`src/rtl/decoder_pkg.sv`:
```
// Shared opcode encodings and FSM state type for the multicycle decoder.
package decoder_pkg;

  // Base 3-bit encodings; the decoder zero-extends these to its opcode width.
  localparam logic [2:0] OP_NOP  = 3'b000;
  localparam logic [2:0] OP_ADDI = 3'b001;
  localparam logic [2:0] OP_ADD  = 3'b010;
  localparam logic [2:0] OP_MULI = 3'b011;
  localparam logic [2:0] OP_LOAD = 3'b100;

  typedef enum logic [1:0] {
    EXEC     = 2'd0,
    WAIT_SW  = 2'd1,
    MUL_WAIT = 2'd2
  } state_t;

endpackage

```
`src/rtl/mc_counter.sv`:
```
// Saturating down-counter that times the remaining MULI execute cycles.
module mc_counter #(
  parameter int W = 2
) (
  input  logic         clk,
  input  logic         nReset,
  input  logic         load,
  input  logic [W-1:0] load_val,
  input  logic         dec,
  output logic         zero
);

  logic [W-1:0] count;

  // Load wins over decrement; decrement stops at zero so the count never wraps.
  always_ff @(posedge clk or negedge nReset) begin
    if (!nReset) begin
      count <= '0;
    end else if (load) begin
      count <= load_val;
    end else if (dec && (count != '0)) begin
      count <= count - W'(1);
    end
  end

  assign zero = (count == '0);

endmodule

```
`src/rtl/multicycle_decoder.sv`:
```
// Mealy control decoder: single-cycle ops in EXEC, stalls for the switch operand
// (WAIT_SW) and for multi-cycle multiply-immediate (MUL_WAIT).
module multicycle_decoder
  import decoder_pkg::*;
#(
  parameter int OPW        = 3,
  parameter int ALUW       = 2,
  parameter int MUL_CYCLES = 3
) (
  input  logic            clk,
  input  logic            nReset,
  input  logic [OPW-1:0]  opcode,
  input  logic            sw_valid,
  output logic [ALUW-1:0] ALUFunc,
  output logic            PCincr,
  output logic            imm,
  output logic            imm_or_sw,
  output logic            write,
  output logic            sw_ack,
  output logic            busy,
  output logic            illegal
);

  localparam int CW = $clog2(MUL_CYCLES) + 1;
  // First MUL_WAIT cycle counts from MUL_CYCLES-2 down; the zero cycle writes.
  localparam logic [CW-1:0] MUL_LOAD = CW'((MUL_CYCLES >= 2) ? (MUL_CYCLES - 2) : 0);

  state_t          state, state_nxt;
  logic [ALUW-1:0] alu_q, alu_nxt;
  logic            cnt_load, cnt_dec, cnt_zero;

  mc_counter #(
    .W(CW)
  ) u_mc_counter (
    .clk     (clk),
    .nReset  (nReset),
    .load    (cnt_load),
    .load_val(MUL_LOAD),
    .dec     (cnt_dec),
    .zero    (cnt_zero)
  );

  // FSM state and captured ALU function of a stalled instruction.
  always_ff @(posedge clk or negedge nReset) begin
    if (!nReset) begin
      state <= EXEC;
      alu_q <= '0;
    end else begin
      state <= state_nxt;
      alu_q <= alu_nxt;
    end
  end

  // Mealy decode of outputs and next state; everything forced low during reset.
  always_comb begin
    state_nxt = state;
    alu_nxt   = alu_q;
    cnt_load  = 1'b0;
    cnt_dec   = 1'b0;
    ALUFunc   = '0;
    PCincr    = 1'b0;
    imm       = 1'b0;
    imm_or_sw = 1'b0;
    write     = 1'b0;
    sw_ack    = 1'b0;
    busy      = 1'b0;
    illegal   = 1'b0;
    if (nReset) begin
      unique case (state)
        EXEC: begin
          ALUFunc = opcode[ALUW-1:0];
          case (opcode)
            OPW'(OP_NOP): begin
              PCincr = 1'b1;
            end
            OPW'(OP_ADD): begin
              PCincr = 1'b1;
              write  = 1'b1;
            end
            OPW'(OP_ADDI): begin
              PCincr    = 1'b1;
              write     = 1'b1;
              imm       = 1'b1;
              imm_or_sw = 1'b1;
            end
            OPW'(OP_LOAD): begin
              if (sw_valid) begin
                PCincr = 1'b1;
                write  = 1'b1;
                imm    = 1'b1;
                sw_ack = 1'b1;
              end else begin
                state_nxt = WAIT_SW;
                alu_nxt   = opcode[ALUW-1:0];
              end
            end
            OPW'(OP_MULI): begin
              imm       = 1'b1;
              imm_or_sw = 1'b1;
              if (MUL_CYCLES == 1) begin
                PCincr = 1'b1;
                write  = 1'b1;
              end else begin
                cnt_load  = 1'b1;
                state_nxt = MUL_WAIT;
                alu_nxt   = opcode[ALUW-1:0];
              end
            end
            default: begin
              PCincr  = 1'b1;
              illegal = 1'b1;
            end
          endcase
        end
        WAIT_SW: begin
          busy    = 1'b1;
          ALUFunc = alu_q;
          if (sw_valid) begin
            PCincr    = 1'b1;
            write     = 1'b1;
            imm       = 1'b1;
            sw_ack    = 1'b1;
            state_nxt = EXEC;
          end
        end
        MUL_WAIT: begin
          busy      = 1'b1;
          ALUFunc   = alu_q;
          imm       = 1'b1;
          imm_or_sw = 1'b1;
          if (cnt_zero) begin
            PCincr    = 1'b1;
            write     = 1'b1;
            state_nxt = EXEC;
          end else begin
            cnt_dec = 1'b1;
          end
        end
        default: begin
          state_nxt = EXEC;
        end
      endcase
    end
  end

endmodule

```
`config.mk`:
```
export PLATFORM = asap7
export DESIGN_NAME = multicycle_decoder
export DESIGN_NICKNAME = d
export VERILOG_FILES = /design/src/rtl/decoder_pkg.sv /design/src/rtl/mc_counter.sv /design/src/rtl/multicycle_decoder.sv
export SDC_FILE = /design/constraint.sdc
export NUM_CORES = 1
export LEC_CHECK = 0
export CORE_AREA = 0.5 0.5 4.6 4.8
export CORNER = WC
export DETAILED_ROUTE_END_ITERATION = 12
export DIE_AREA = 0 0 5.1 5.3
export DONT_BUFFER_PORTS = 1
export PLACE_DENSITY_LB_ADDON = 0.05
export SETUP_SLACK_MARGIN = 50.0
export SLEW_MARGIN = 10
export SYNTH_ARGS = -nofsm -noshare
export SYNTH_HDL_FRONTEND = slang
export SYNTH_SLANG_ARGS = --single-unit
export TNS_END_PERCENT = 5
```
`constraint.sdc`:
```
# times in ps, capacitances in fF
create_clock -name clk -period 510 [get_ports clk]
set_clock_uncertainty 20 [all_clocks]
set_input_delay 25.5 -clock clk [delete_from_list [all_inputs] [get_ports clk]]
set_output_delay 25.5 -clock clk [all_outputs]
set_load 2 [all_outputs]
```
==> results list, run 1 <==
- HPWL Detailed: 104 um
- The worst setup path is of the reg -> out kind.
* # diodes: 0
- Number of DRC markers after the initial detailed-route iteration: 9
- The slowest stage of the critical path belongs to the cell DFFASRHQNx1_ASAP7_75t_R.
- Hold timing on the final database bottoms out at a slack of 1.09 ps.
- For this run, the slowest stage of the critical path takes approximately 130 ps.
- Once the floorplan was initialized, standard cells occupied ~54% of the core.
* Total clock buffers created by CTS: 3
- Distinct cell type count after synthesis: 31
- Count of TritonRoute iterations in the first routing pass: 2
* Final hold viol count: 0
- Max-cap violations in this run came to 0.
- Shortest period the worst path allows: roughly 400 ps
* Insertion delay of the later-clocked pin in the worst-skew pair: 55 ps
- For the final routed database, the setup TNS stands at 0 ps.
- Wire length of the first global-routing pass: ~250 um
* CP arrival: 354 ps
- Syn avg cell area: around 0.14 um^2
- After detailed routing, the number of vias per cell comes to 5.82.
* Die Y-Extent: ~5.3 um
- In this run the deepest clock path goes through 2 buffers.
* Commonest non-fill, non-tap cell in the layout: BUFx2_ASAP7_75t_R
- The cell count after synthesis came out at 64.
- Setup violation total in the final timing report: 0
* Post-Synthesis Cell Area: 8.84 um^2
* Worst-path cell chain: INVx4, AND2x2, OA21x2, AO22x2
- After clock tree synthesis, the clock-pin slew on the worst setup and hold paths is roughly 22 ps.
* Number of nets in the layout: 83
* Routed wire length: 141 um
* Io pins: 15
* Floorplan die width: about 5 um
- Dividing the final minimum period by the clock period gives 78.4%.
- Portion of synthesized cell area occupied by the leading cell type: 30.0%
- Unrepaired setup endpoints after global routing: false
- FF/Latch Area: 2.65 um^2
- By area the synthesized netlist is led by DFFASRHQNx1_ASAP7_75t_R 30%, OA21x2_ASAP7_75t_R 5.8%, BUFx6f_ASAP7_75t_R 5.0%.
* Worst ir drop on vdd: 1750 uV
* Tightest Pin Transition: 111 ps
- Remaining DRCs: 0
* Power density relative to cell area: roughly 5900 mW/mm^2
- Standard-cell row count: 15
- Timing-limited maximum frequency: 2500 MHz
* Filler cell count in the final layout: around 110
* Total die area: roughly 27 um^2
- Number of warning messages in the yosys log: 1
- Port Buf Inserts: 0
* Seq/Total Area, Yosys: 30.0%
* Root buf cell: BUFx2_ASAP7_75t_R
- Total power consumption of the routed design: 58.9 uW
* Placer Congestion: ~0.5
- Hold WC Path Type: in -> reg
- For this design the static power due to leakage is 97.2 nW.
- After clock tree synthesis, the flow added hold-fix buffers numbering 8.
* Global router's overall resource usage: approximately 7.6%
- The flow ran to the end, and the final reports show no timing, DRC or antenna violations.
- After floorplanning, the core was sized to cover 16.4 um^2.
- The total count of max-transition violations in the final report came to 0.
- Max-slew headroom at the worst pin: 65.4%
- Fraction of layout instances using a drive strength above 1: 42.1%
* Most frequent cells in the layout: 12 x BUFx2_ASAP7_75t_R, 7 x DFFASRHQNx1_ASAP7_75t_R, 7 x TIEHIx1_ASAP7_75t_R, 6 x INVx1_ASAP7_75t_R, 5 x OA21x2_ASAP7_75t_R
- The worst setup path is captured at a primary output.
* Number of H-tree levels: 1
* Flop and latch count out of synthesis: 7
- Area occupied by multi-input gates: 4.88 um^2
- Vias in the first global route: 607
- Yosys top cell by area: DFFASRHQNx1_ASAP7_75t_R
- Area grow syn2layout: 13.2%
- Largest net degree at the start of global routing: 9
- Detailed-route via count: slightly above 600
- The worst setup path is launched from a flop.
- Maximum fanout encountered on the critical timing path: 7
- Wirelength per Cell: 1.33 um
- Count of cells resized by post-cts repair: 0
- In this run the post-CTS setup repair buffer count came out at 0.
* Total clock sinks: 7
* Antenna Nets Post-Route: 0
- Remaining global-route overflow: 0
- Critical Path RT: 465 ps
- CTS tree: built
==> final timing paths <==
kind | from | endpoint | slack (ps) | depth (start not counted)
max reg2reg | state[1]$_DFFE_PN0P_ | state[1]$_DFFE_PN0P_ | 146 | 4
max | state[1]$_DFFE_PN0P_ | ALUFunc[1] | 110 | 4
min reg2reg | alu_q[0]$_DFFE_PN0P_ | alu_q[0]$_DFFE_PN0P_ | 68 | 1
min | opcode[1] | u_mc_counter.count[0]$_DFFE_PN0P_ | 1 | 2
min in group asynchronous | nReset | state[1]$_DFFE_PN0P_ | 9 | 3
max in group asynchronous | nReset | state[0]$_DFFE_PN0P_ | 435 | 3
==> flip-flops by register name (all words and copies together), names as in the netlist <==
| name | cells |
|---|---|
| u_mc_counter.count | 3 |
| alu_q | 2 |
| state | 2 |
==> metal layers <==
layer | wire (um) | global-route usage, % | part of all wire [%] | vias up
M7 | 0 | 0 | 0 | -
M6 | 0 | 0 | 0 | 0
M5 | 9 | 4.33 | 6.4 | 0
M4 | 12 | 2.12 | 8.5 | 14
M3 | 69 | 14.3 | 49 | 29
M2 | 49 | 16.9 | 35 | 336
M1 | - | - | - | 238
==> worst max-delay path: cells and delay by family, from the launching register on <==
kind / cells / cell delay (ps)
DFF: 1 / 129
AOI/OAI and AO/OA: 2 / 95
and+or+nand+nor: 1 / 45
buffers and inverters: 1 / 29
==> area by class of cell <==
type / count / area share (%)
tap: 30 / 8.75
tie: 7 / 3.06
sequential: 7 / 26.5
multi-input combinational: 42 / 48.8
clock buffer: 4 / 2.92
inverter: 8 / 4.08
timing repair buffer: 8 / 5.83
==> Yosys cell counts (all sizes together) <==
| cell | n |
|---|---|
| NOR2 | 2 |
| INV | 8 |
| AND2 | 2 |
| OR2 | 1 |
| OAI21 | 2 |
| XOR2 | 2 |
| OA21 | 5 |
| DFFASRHQN | 7 |
| BUF | 6 |
| NAND2 | 1 |
| OR4 | 1 |
| AOI21 | 3 |
| TIEHI | 1 |
| AOI211 | 1 |
| AND3 | 4 |
| OA211 | 2 |
| NAND3 | 1 |
| AND4 | 5 |
| AO21 | 4 |
| OR3 | 2 |
| AO22 | 3 |
| AND5 | 1 |
==> report_power, final <==
part	total [mW]	leakage (nW)	internal, mW	switching [mW]
registers	0.0209	14.3	0.0154	0.00549
logic	0.0274	79.1	0.0145	0.0128
clock network	0.0106	3.77	0.00612	0.00452
total	0.0589	97.2	0.0360	0.0228
==> stage by stage <==
| stage | area (um^2) | setup WS (ps) | util, % | instances |
|---|---|---|---|---|
| finish | 10.0 | 110 | 61.0 | 106 |
| global route | 10.0 | 98.2 | 61.0 | 106 |
| CTS | 10.0 | 110 | 61.0 | 106 |
| detailed placement | 9.13 | 169 | 55.6 | 94 |
| global placement | 9.13 | 167 | 55.6 | 94 |
| floorplan | 9.10 | 171 | - | 70 |
==> kinds of logic (layout without fill, tap and decap cells) <==
kind of cell	Yosys count	after routing	share of synthesized area, %
compound gates	20	20	25.9
xor+xnor	2	2	3.96
buf+inv	14	20	14.2
flops	7	7	30.0
other cells	1	7	0.495
simple gates	20	20	25.4
Power figures use the tool's default switching activity.
==> run 2: changes to the inputs <==
- CORE_AREA: 0.5 0.5 4.6 4.8 -> unset
- CORE_MARGIN: unset -> 0.5
- CORE_UTILIZATION: unset -> 54
- DIE_AREA: 0 0 5.1 5.3 -> unset
- clock period: 510 -> 330 ps (I/O delays scaled with it)
==> results list, run 2 (same netlist as run 1, synthesis figures left out) <==
- Result of the run: complete, but fails checks
- The checks that failed: setup timing.
* CP arrival: 323 ps (-31 ps)
* Floorplan die width: 5.04 um (-1.1%)
- The via density per instance is 6.08 (+4.4%).
- The net switching fraction of the power is 37.8% (-0.91 points).
* Wire length of the first global-routing pass: 266 um (+8.6%)
* Highest cell delay on the worst timing path: 110 ps (-20 ps)
- Clock tree synthesis selected as its root buffer the cell BUFx2_ASAP7_75t_R.
* # diodes: 0 (unchanged)
* Wirelength per Cell: 1.43 um (+7.5%)
- Number of nets in the layout: 93 (+12%)
- Area grow syn2layout: 24.9%
- The number of max-capacitance violations reported was 0 (unchanged).
- In the layout the commonest cells are 18 x BUFx2_ASAP7_75t_R, 7 x DFFASRHQNx1_ASAP7_75t_R, 7 x TIEHIx1_ASAP7_75t_R, 6 x INVx1_ASAP7_75t_R, 5 x OA21x2_ASAP7_75t_R.
- The power dissipated by switching net loads came to 38.6 uW (+69%).
- The total instance count after detailed placement came to 98 (+4.3%).
- Setup repair after global routing could not meet its margin everywhere.
- Placer Congestion: 0.493 (-1.7%)
- The cell-internal power came to 63.5 uW (+76%).
* Global router's overall resource usage: 9.16% (+1.5 points)
* Antenna Nets Post-Route: 0 (unchanged)
- The number of endpoints failing setup at the final stage came to 14 (+14).
* Hold WC Path Type: in -> reg
- On the critical path, the stage with the largest delay is an instance of DFFASRHQNx1_ASAP7_75t_R.
- TritonCTS built the clock tree.
- Worst ir drop on vdd: 2740 uV (+56%)
- Setup ws final: -29.9 ps (-140 ps)
* Number of DRC markers after the initial detailed-route iteration: 4 (-5)
- Final hold viol count: 0 (unchanged)
- The area inside the core boundary came to 15.1 um^2 (-7.9%).
* Critical Path RT: 294 ps (-171 ps)
- Most flops, register: u_mc_counter.count
* Proportion of power drawn by the clock network: 15.8% (-2.3 points)
* Insertion delay of the later-clocked pin in the worst-skew pair: 54 ps (about the same)
* Remaining DRCs: 0 (unchanged)
* Vias in the first global route: 668 (+10%)
* CTS clk-pin slew, worst paths: 21 ps (about the same)
- Non-filler cells, final: 114 (+7.5%)
- HPWL Detailed: 115 um (+11%)
- The number of ports placed on the die boundary came to 15 (unchanged).
- The largest net degree at the start of global routing is 8 (-1).
* Timing-limited maximum frequency: 2780 MHz
- Effective utilization at floorplan: 58.5% (+4.6 points)
- Worst-path cell chain: BUFx3, AND2x4, OA21x2, AO22x2
* Shortest period the worst path allows: 360 ps
- Sequential Power Share: 29.9% (-5.5 points)
- The worst setup path is captured at a primary output.
- The count of vias placed by the detailed router came to 693 (+12%).
- The largest buffer count on any clock path came to 2 (unchanged).
- Dividing the final minimum period by the clock period gives 109%.
* Count of TritonRoute iterations in the first routing pass: 3 (+1)
- The post-route standard cell area excluding fillers is 11.0 um^2 (+10%).
* Number of buffer and inverter instances along the worst setup path: 1 (unchanged)
- The critical path is of the reg -> out type.
- The CTS buffer count was 3 (unchanged).
* Die Y-Extent: 5.04 um (-4.8%)
* Maximum fanout encountered on the critical timing path: 4 (-3)
* Number of H-tree levels: 1 (unchanged)
* Max-slew headroom at the worst pin: 70.8% (+5.5 points)
- Remaining global-route overflow: 0 (unchanged)
* Kind of launch point of the worst setup path: flop
- Port Buf Inserts: 0 (unchanged)
- Standard-cell row count: 14 (-1)
- The kind of cell with the highest combined delay along the critical path is flip-flops.
* Placed standard-cell area: 9.56 um^2 (+4.8%)
- The number of clock sinks was 7 (unchanged).
* Commonest non-fill, non-tap cell in the layout: BUFx2_ASAP7_75t_R
* Leak: 119 nW (+22%)
- Tightest Pin Transition: 93.3 ps (-17.5 ps)
* Total die area: 25.4 um^2 (-5.9%)
* Share of power burned in combinational logic: 54.3% (+7.8 points)
* Fraction of layout instances using a drive strength above 1: 51.2% (+9.1 points)
* Top flop regs: u_mc_counter.count: 3 flops, alu_q: 2 flops, state: 2 flops
* Number of pins exceeding their max-slew limit in the final report: 0 (unchanged)
- Power density relative to cell area: 9270 mW/mm^2 (+57%)
- Routed wire length: 163 um (+16%)
- The flip-flop count of the largest register, all copies and words added came to 3 (unchanged).
==> run 2: changes by cell type in the layout (fill, tap and decap cells not counted), sizes merged <==
cell | previous run | this run
BUF | 12 | 22
==> run 2: what timing repair did <==
item,in CTS,in global routing
endpoints found under the setup margin,16,16
hold buffers,8,0
pin swaps,3,4
hold endpoints to repair,14,0
setup buffers,3,1
resized for setup,5,2
==> run 2: area by class of cell <==
cell class	instances	area, um^2
well taps	28	0.816
clock buffers	4	0.292
tie cells	7	0.306
multi-input cells	42	5.13
repair buffers	18	1.43
fillers	85	4.07
flip-flops and latches	7	2.65
inverters	8	0.408
==> run 2: per-stage QoR <==
stage          total power, mW  utilization, %  setup WS, ps  setup TNS [ps]  hold WS [ps]
3_3_place_gp            0.0780            63.3         0.794               0         -31.5
3_5_place_dp            0.0783            63.3        -0.766          -0.766         -31.5
2_1_floorplan           0.0751               -         0.210               0         -31.7
6_report                 0.102            73.1         -29.9            -275          4.80
4_1_cts                  0.100            72.1         -30.1            -264          2.03
5_1_grt                  0.106            73.1         -38.6            -383          4.08
==> run 2: power by group through the flow <==
| stage | logic (mW) | clock network, mW | registers [mW] |
|---|---|---|---|
| after floorplan | 0.0432 | 0 | 0.0319 |
| after global placement | 0.0475 | 0 | 0.0305 |
| after detailed placement | 0.0476 | 0 | 0.0306 |
| after CTS | 0.0531 | 0.0166 | 0.0306 |
| after global routing | 0.0579 | 0.0174 | 0.0310 |
| final | 0.0555 | 0.0162 | 0.0306 |
==> run 2: routing by layer <==
metal	vias up	wire, um	track usage, %
M7	-	0	0
M6	0	0	0
M5	0	7	4.43
M4	11	18	2.04
M3	44	85	18.7
M2	380	52	19.7
M1	258	-	-
==> run 2: path summary, 6_finish.rpt <==
kind | startpoint | end | slack (ps) | depth (start not counted)
worst max-delay path | state[0]$_DFFE_PN0P_ | ALUFunc[0] | -30 | 4
worst max register to register | state[0]$_DFFE_PN0P_ | alu_q[0]$_DFFE_PN0P_ | -16 | 5
min in group asynchronous | nReset | u_mc_counter.count[0]$_DFFE_PN0P_ | 7 | 3
worst min register to register | alu_q[0]$_DFFE_PN0P_ | alu_q[0]$_DFFE_PN0P_ | 69 | 1
worst min-delay path | opcode[0] | alu_q[1]$_DFFE_PN0P_ | 5 | 4
max in group asynchronous | nReset | alu_q[1]$_DFFE_PN0P_ | 255 | 3
==> run 2: worst register-to-register path: stages, from the launching register on <==
cell,delay (ps)
DFFASRHQNx1_ASAP7_75t_R,110
BUFx2_ASAP7_75t_R,49
AND3x4_ASAP7_75t_R,46
AND4x1_ASAP7_75t_R,34
OA21x2_ASAP7_75t_R,40
AOI21x1_ASAP7_75t_R,19
